File: src/rtl/memory_access_pkg.sv
// Shared types for the MIPS memory stage: pipeline records, data-bus structs,
// opcode constants and the memory FSM state encoding.
package memory_access_pkg;

  localparam logic [5:0] OP_LB    = 6'h20;
  localparam logic [5:0] OP_LH    = 6'h21;
  localparam logic [5:0] OP_LW    = 6'h23;
  localparam logic [5:0] OP_LBU   = 6'h24;
  localparam logic [5:0] OP_LHU   = 6'h25;
  localparam logic [5:0] OP_SB    = 6'h28;
  localparam logic [5:0] OP_SH    = 6'h29;
  localparam logic [5:0] OP_SW    = 6'h2b;
  localparam logic [5:0] OP_ADDIU = 6'h09;

  typedef enum logic [1:0] {MSIZE1 = 2'd0, MSIZE2 = 2'd1, MSIZE4 = 2'd2} msize_t;
  typedef enum logic [1:0] {S_IDLE = 2'd0, S_REQ = 2'd1, S_DATA = 2'd2} mem_state_t;

  typedef struct packed {
    logic [5:0]  opcode;
    logic [5:0]  funct;
    logic [31:0] valE;
    logic [31:0] valB;
    logic [4:0]  dstE;
    logic [4:0]  dstM;
  } plr_m;

  typedef struct packed {
    logic [5:0]  opcode;
    logic [5:0]  funct;
    logic [31:0] valE;
    logic [4:0]  dstE;
    logic [4:0]  dstM;
  } plr_w;

  typedef struct packed {
    logic        valid;
    logic [31:0] addr;
    msize_t      size;
    logic [3:0]  strobe;
    logic [31:0] data;
  } dbus_req_t;

  typedef struct packed {
    logic        addr_ok;
    logic        data_ok;
    logic [31:0] data;
  } dbus_resp_t;

  function automatic plr_w to_w(input plr_m m);
    plr_w w;
    w.opcode = m.opcode;
    w.funct  = m.funct;
    w.valE   = m.valE;
    w.dstE   = m.dstE;
    w.dstM   = m.dstM;
    return w;
  endfunction

  function automatic logic is_load(input logic [5:0] op);
    return (op == OP_LB) || (op == OP_LBU) || (op == OP_LH) ||
           (op == OP_LHU) || (op == OP_LW);
  endfunction

endpackage

File: src/rtl/memory_access_store_encoder.sv
// Combinational request encoder: classifies the opcode and builds the bus
// size, byte strobe and lane-replicated write data for an access.
module store_encoder
  import memory_access_pkg::*;
(
  input  logic [5:0]  i_opcode,
  input  logic [1:0]  i_addr,
  input  logic [31:0] i_valB,
  output msize_t      o_size,
  output logic [3:0]  o_strobe,
  output logic [31:0] o_data,
  output logic        o_is_mem,
  output logic        o_misaligned
);

  always_comb begin
    o_size       = MSIZE1;
    o_strobe     = 4'b0000;
    o_data       = i_valB;
    o_is_mem     = 1'b0;
    o_misaligned = 1'b0;
    case (i_opcode)
      OP_LW, OP_SW: begin
        o_is_mem     = 1'b1;
        o_size       = MSIZE4;
        o_misaligned = |i_addr;
        if (i_opcode == OP_SW) o_strobe = 4'b1111;
      end
      OP_LH, OP_LHU, OP_SH: begin
        o_is_mem     = 1'b1;
        o_size       = MSIZE2;
        o_misaligned = i_addr[0];
        o_data       = {2{i_valB[15:0]}};
        if (i_opcode == OP_SH) o_strobe = 4'b0011 << {i_addr[1], 1'b0};
      end
      OP_LB, OP_LBU, OP_SB: begin
        o_is_mem = 1'b1;
        o_size   = MSIZE1;
        o_data   = {4{i_valB[7:0]}};
        if (i_opcode == OP_SB) o_strobe = 4'b0001 << i_addr;
      end
      default: ;
    endcase
  end

endmodule

File: src/rtl/memory_access.sv
// MIPS memory stage: issues one data-bus transaction per load/store, stalls
// upstream until it completes, and registers the record and raw load word for WB.
module memory_access
  import memory_access_pkg::*;
#(
  parameter bit ALIGN_CHECK = 1'b1,
  parameter int DEBUG_CNT_W = 16
) (
  input  logic                   clk,
  input  logic                   reset,
  input  plr_m                   r_M,
  input  logic                   m_valid,
  output dbus_req_t              dreq,
  input  dbus_resp_t             dresp,
  output logic                   stall_M,
  output plr_w                   r_W,
  output logic [31:0]            ld_word,
  output logic                   misalign,
  output logic [DEBUG_CNT_W-1:0] stall_cnt,
  output logic [DEBUG_CNT_W-1:0] txn_cnt,
  output mem_state_t             o_dbg_state
);

  localparam logic [DEBUG_CNT_W-1:0] CNT_ONE = {{(DEBUG_CNT_W-1){1'b0}}, 1'b1};

  mem_state_t r_state, w_next;
  dbus_req_t  r_req, w_req_new;
  plr_w       r_hold, w_cur, w_pass;
  logic [31:0] r_ld_word;
  logic        r_misalign;
  logic [DEBUG_CNT_W-1:0] r_stall_cnt, r_txn_cnt;

  msize_t      w_size;
  logic [3:0]  w_strobe;
  logic [31:0] w_data;
  logic        w_is_mem, w_mis_raw, w_mis, w_access, w_stall, w_complete;

  store_encoder u_enc (
    .i_opcode     (r_M.opcode),
    .i_addr       (r_M.valE[1:0]),
    .i_valB       (r_M.valB),
    .o_size       (w_size),
    .o_strobe     (w_strobe),
    .o_data       (w_data),
    .o_is_mem     (w_is_mem),
    .o_misaligned (w_mis_raw)
  );

  assign w_mis    = ALIGN_CHECK && m_valid && w_is_mem && w_mis_raw;
  assign w_access = m_valid && w_is_mem && !w_mis;

  always_comb begin
    w_req_new.valid  = 1'b1;
    w_req_new.addr   = (w_size == MSIZE4) ? {r_M.valE[31:2], 2'b00} : r_M.valE;
    w_req_new.size   = w_size;
    w_req_new.strobe = w_strobe;
    w_req_new.data   = w_data;
  end

  // Dropped misaligned accesses still retire, but must not write any register.
  always_comb begin
    w_pass = to_w(r_M);
    if (w_mis) begin
      w_pass.dstE = 5'd0;
      w_pass.dstM = 5'd0;
    end
  end

  // Once issued, completion uses the captured record so upstream changes are ignored.
  assign w_cur = (r_state == S_IDLE) ? to_w(r_M) : r_hold;

  always_comb begin
    w_next     = r_state;
    dreq       = '0;
    w_stall    = 1'b0;
    w_complete = 1'b0;
    case (r_state)
      S_IDLE: begin
        if (w_access) begin
          dreq = w_req_new;
          if (dresp.addr_ok && dresp.data_ok) begin
            w_complete = 1'b1;
          end else begin
            w_stall = 1'b1;
            w_next  = dresp.addr_ok ? S_DATA : S_REQ;
          end
        end
      end
      S_REQ: begin
        dreq = r_req;
        if (dresp.addr_ok && dresp.data_ok) begin
          w_complete = 1'b1;
          w_next     = S_IDLE;
        end else begin
          w_stall = 1'b1;
          if (dresp.addr_ok) w_next = S_DATA;
        end
      end
      S_DATA: begin
        if (dresp.data_ok) begin
          w_complete = 1'b1;
          w_next     = S_IDLE;
        end else begin
          w_stall = 1'b1;
        end
      end
      default: w_next = S_IDLE;
    endcase
  end

  always_ff @(posedge clk) begin
    if (reset) begin
      r_state     <= S_IDLE;
      r_req       <= '0;
      r_hold      <= '0;
      r_W         <= '0;
      r_ld_word   <= '0;
      r_misalign  <= 1'b0;
      r_stall_cnt <= '0;
      r_txn_cnt   <= '0;
    end else begin
      r_state    <= w_next;
      r_misalign <= (r_state == S_IDLE) && w_mis;
      if ((r_state == S_IDLE) && w_access) begin
        r_req  <= w_req_new;
        r_hold <= to_w(r_M);
      end
      if (w_stall) begin
        r_W       <= '0;
        r_ld_word <= '0;
        if (r_stall_cnt != '1) r_stall_cnt <= r_stall_cnt + CNT_ONE;
      end else if (w_complete) begin
        r_W       <= w_cur;
        r_ld_word <= is_load(w_cur.opcode) ? dresp.data : 32'h0;
        r_txn_cnt <= r_txn_cnt + CNT_ONE;
      end else if (m_valid) begin
        r_W       <= w_pass;
        r_ld_word <= '0;
      end else begin
        r_W       <= '0;
        r_ld_word <= '0;
      end
    end
  end

  assign stall_M     = w_stall;
  assign ld_word     = r_ld_word;
  assign misalign    = r_misalign;
  assign stall_cnt   = r_stall_cnt;
  assign txn_cnt     = r_txn_cnt;
  assign o_dbg_state = r_state;

endmodule

File: config.mk
export PLATFORM = ihp-sg13g2
export DESIGN_NAME = memory_access
export DESIGN_NICKNAME = d
export VERILOG_FILES = /design/src/rtl/memory_access_pkg.sv /design/src/rtl/memory_access_store_encoder.sv /design/src/rtl/memory_access.sv
export SDC_FILE = /design/constraint.sdc
export NUM_CORES = 1
export LEC_CHECK = 0
export BUFFER_PORTS_ARGS = -buffer_cell sg13g2_buf_2
export CORE_ASPECT_RATIO = 1.5
export CORE_UTILIZATION = 45
export DETAILED_ROUTE_END_ITERATION = 12
export PLACE_DENSITY = 0.72
export REMOVE_ABC_BUFFERS = 1
export SETUP_SLACK_MARGIN = 0.3
export SLEW_MARGIN = 20
export SYNTH_ARGS = -nofsm -noshare
export SYNTH_HDL_FRONTEND = slang
export SYNTH_SLANG_ARGS = --single-unit
File: constraint.sdc
create_clock -name clk -period 1.85 [get_ports clk]
set_clock_uncertainty 0.05 [all_clocks]
set_input_delay 0.0925 -clock clk [delete_from_list [all_inputs] [get_ports clk]]
set_output_delay 0.0925 -clock clk [all_outputs]
set_load 0.03 [all_outputs]
### Word-level counts from Yosys, hierarchy flattened

Index checks and enable logic that the tools add are counted.

* register bits after elaboration: 246
* output and inout bits: 193

* add/subtract/negate cells: 2
* equal/unequal tests: 21
* shift operators: 2
* mux-type cells: 30
* bitwise operators: 3
* reductions and logical operators: 22

Operator list (count)
* $mux 54: 3
* $pmux 71 s2: 1
* $eq 6x6->1 const B: 13
* $mux 71: 1
* $pmux 32 s2: 1
* $add 16x1->16 const B: 2
* $ne 16x16->1 const B: 1
* $mux 2: 7
* $mux 4: 3
* $pmux 4 s3: 1
* $mux 10: 1
* $reduce_or 8->1: 1
* $mux 1: 7
* $logic_and 1x1->1: 6
* $ne 2x2->1 const B: 3
* $pmux 1 s3: 2
* $pmux 2 s3: 1
* $reduce_or 2->1: 3
* $reduce_or 3->1: 2
* $eq 2x2->1 const B: 2
* $logic_or 1x1->1: 4
* $pmux 2 s2: 1
* $reduce_and 2->1: 2
* $reduce_and 4->1: 1
* other kinds (9): 11

### Longest topological paths before layout

* depth after elaboration: 11
* gate-level depth with buffers: 11
* depth with buffers taken out: 6

### Modules after synthesis

Synthesis repeated with hierarchy kept, for this count alone.

* cells, all modules: 1229
* area, all modules: 20109.9 um^2

By module, submodules not included
* memory_access: instances 1, cells an instance 1160, area each 19130.2 um^2, seq. area each 10581.6 um^2
* store_encoder: instances 1, cells an instance 69, area each 979.7 um^2, seq. area each 0.0 um^2

### Least setup slack after synthesis

No wires, ideal clock.

* path type: register to register
* start point: register r_state[1], in the netlist o_dbg_state[1]
* end point: register r_ld_word[10], in the netlist ld_word[10]
* library setup time: 116 ps
* arrival time: 1293 ps
* required time: 1684 ps
* slack: 391 ps
* cell stages (with the launch flop): 12
* buffers on the path: 5
* clock period less this slack: 1459 ps
* path through: dfrbpq_1 > buf_2 > nor2b_1 > a21oi_1 > nor2b_1 > buf_2 > or2_1 > buf_2 > and3_1 > buf_2 > buf_8 > and2_1

* longest elaborated chain between the ends: 9
* elaborated cells between the ends (all ways): 18

RTL lines
* from (decl): line memory_access.sv:26 `mem_state_t r_state, w_next;`
* from (signal assigned): line memory_access.sv:122 `r_state <= w_next;`
* $logic_not 2->1: line memory_access.sv:70, memory_access.sv:77
* $mux 54: line memory_access.sv:70 `assign w_cur = (r_state == S_IDLE) ? to_w(r_M) : r_hold;`
* $eq 6x6->1: line memory_access_pkg.sv:60 `return (op == OP_LB) || (op == OP_LBU) || (op == OP_LH) ||`
* $logic_or 1x1->1 (3 in series): line memory_access_pkg.sv:60
* $logic_or 1x1->1: line memory_access_pkg.sv:61 `(op == OP_LHU) || (op == OP_LW);`
* $not 1->1 (no source line)
* $reduce_or 4->1 (no source line) (*)
* to (signal assigned): line memory_access.sv:134 `r_ld_word <= is_load(w_cur.opcode) ? dresp.data : 32'h0;`
* to (decl): line memory_access.sv:29 `logic [31:0] r_ld_word;`

Mark *: on every way between the ends. The rest lies on a longest branch, timed or not.
A chain may end at the register's enable or synchronous reset.

==> results.toml <==
[clocking]
cts_made_buffers = 32
htreeDepth = 2
clock_path_buffers = 3
insertion_delay_ns = 0.30
cts-root-buf = "buf_8"
clk_pin_slew_ns = 0.03
cts_num_sinks = 216
cts_tree = "done"

[floorplan]
die_w_um = 203
row_count = 66
tap_cells = 0
dieArea_um2 = 58400
coreArea_um2 = 41800
fp.dieH_um = 287
pin_count = 316
start_util_pct = 45.7

[global_route]
overflow = 0
antenna_found_initial = 0
grtUsageTotal_pct = 10.2
grt_max_degree = 9
grt_first_pass_wirelength_mm = 68.7
grt_pass1_vias = 9760

[routing]
metal4RoutedLength_mm = 1.50
vias = 9766
first_pass_iters = 5
drtIter0Drc = 625
antenna_left = 0
wl_metal2_mm = 25.8
vias_per_cell = 5.24
routed-wl-metal3_mm = 18.6
drcViolationCount = 0
avgRoutedWirePerCell_um = 24.7
wl_mm = 45.9
top_layer_used = "Metal4"

[placement]
hpwl_mm = 34.9
io_buffers = 315
placed_area_um2 = 23400
place_congestion = 0.561
dp_cells = 1706

[timing]
period_needed_ns = 1.51
drv_fanout = 0
period_share_pct = 81.4
hold_ws_ns = 0.00796
hold_violations = 0
report.final.slew_viol_count = 0
rsz0062_at_grt = "true"
setup_viol = 0
worst_slew_pin_slew_ns = 0.239
slew-limit-headroom_pct = 90.5
fmax_mhz = 664
setup_tns_ns = 0

[cells_and_area]
final_area_um2 = 27100
finalNetCount = 1986
final_common_cell = "buf_2"
utilization_pct = 64.9
layoutNonFillerInstCount = 1862
drive_gt1_share_pct = 22.6
diodes = 0
syn_to_final_growth_pct = 42.0
n_fill_cell = 2086
mostFrequentLayoutCells = "buf_2, nand2_1, tiehi"

[synthesis]
synth-main-ff-cell = "dfrbpq_1"
yosys.area.top_type = "dfrbpq_1"
ys_types = 33
netlist_area_um2 = 19100
synthCells = 1148
yosys_warnings = 1
syn_area_per_cell_um2 = 16.6
synth_area_leaders = "dfrbpq_1, nand2_1, a21oi_1"
synth-seq-cells = 216
ys_seq_area_share_pct = 55.4
yosys.area.top_type_share_pct = 55.4

[setup_path]
worstPathMaxFanout = 7
critPathArrivalTime_ns = 1.36
path_class = "primary input to output pin"
critPathRequiredTime_ns = 1.71
endpoint_kind = "output pin"
start_kind = "primary input"

[hold_path]
worstHoldPathType = "primary input to flop"

[power]
vdd_drop_max_mv = 13.7
cellPowerDensity_nw_per_um2 = 400
leakage_nw = 1110

[outcome]
status = "completed"

[flow_run]
max_cap_violations = 0
## critical path: stages
cell and delay [ns]:
dlygate4sd3_1 0.37, buf_2 0.10, inv_1 0.06, a21oi_2 0.07, and2_2 0.14, buf_8 0.10
buf_8 0.08, buf_4 0.10, a22oi_1 0.10, inv_2 0.06, buf_8 0.08
## repair_timing
item,CTS,global route
cloned,0,0
pin swaps,6,10
resized for setup,29,76
setup endpoints to repair,126,147
endpoints found under the hold margin,145,0
setup buffers,8,19
hold buffers,96,0
## final cells by class
| cell class | count | area [um2] | area share, % |
|---|---|---|---|
| Clock buffer | 33 | 1390 | 5.12 |
| Inverter | 72 | 396 | 1.46 |
| Sequential cell | 216 | 10600 | 39.0 |
| Tie cell | 216 | 1570 | 5.78 |
| Multi-Input combinational cell | 765 | 7140 | 26.3 |
| Timing Repair Buffer | 560 | 6040 | 22.3 |
## report_power, final
group / switching [mW] / internal [mW]
clock: 1.32 / 2.38
combinational: 0.370 / 0.324
sequential: 0.0234 / 6.43
## routing by layer
metal | vias up | track usage, %
Metal5 | - | 0
Metal3 | 196 | 14.8
Metal4 | 0 | 0.340
Metal1 | 5179 | -
Metal2 | 4391 | 27.0
## through the flow
| stage | power (mW) | setup WS [ns] |
|---|---|---|
| final | 10.9 | 0.344 |
| after CTS | 10.9 | 0.288 |
| after global placement | 7.02 | 0.0913 |
| after detailed placement | 7.03 | 0.0339 |
| after floorplan | 6.75 | -1.85 |
| after global routing | 11.1 | 0.268 |
## kinds of logic (layout without fill, tap and decap cells)
family / Yosys count / after routing / synth area share, %
buffers and inverters: 166 / 665 / 7.48
AND/OR/NAND/NOR: 471 / 471 / 20.4
other: 1 / 216 / 0.0380
flip-flops: 216 / 216 / 55.4
AO/OA/AOI/OAI: 259 / 259 / 13.6
XOR/XNOR: 14 / 14 / 1.06
multiplexers: 21 / 21 / 2.00
## path summary, 6_finish.rpt
check	cells past startpoint	slack (ns)	to	start
setup / recovery	11	0.34	dreq[46]	m_valid
hold / removal	2	0.008	r_W[10]$_SDFF_PP0_	r_M[42]
setup reg to reg	8	0.37	ld_word[16]$_SDFF_PP0_	o_dbg_state[0]$_SDFFE_PP0P_
hold reg to reg	2	0.23	r_W[7]$_SDFF_PP0_	r_hold[7]$_SDFFE_PP0P_
## flip-flops by register name, indices dropped and copies added, names as in the netlist
| signal | count |
|---|---|
| stall_cnt | 16 |
| misalign | 1 |
| ld_word | 32 |
| r_hold | 24 |
| r_W | 54 |
| txn_cnt | 16 |
| r_req | 71 |
| o_dbg_state | 2 |
## Yosys cell counts, types with 5 or more instances
| cell | instances |
|---|---|
| dfrbpq_1 | 216 |
| nand3_1 | 18 |
| a22oi_1 | 46 |
| xor2_1 | 9 |
| nand2_1 | 256 |
| buf_4 | 10 |
| or3_1 | 9 |
| nor2b_1 | 14 |
| and4_1 | 15 |
| mux2_1 | 21 |
| inv_1 | 72 |
| buf_2 | 17 |
| o21ai_1 | 39 |
| a21o_1 | 41 |
| nor2_1 | 38 |
| nor3_1 | 15 |
| or2_1 | 7 |
| and2_1 | 81 |
| buf_8 | 13 |
| buf_1 | 53 |
| xnor2_1 | 5 |
| a21oi_1 | 130 |
| nand4_1 | 6 |
No activity file was read; power rests on OpenSTA's default activity.
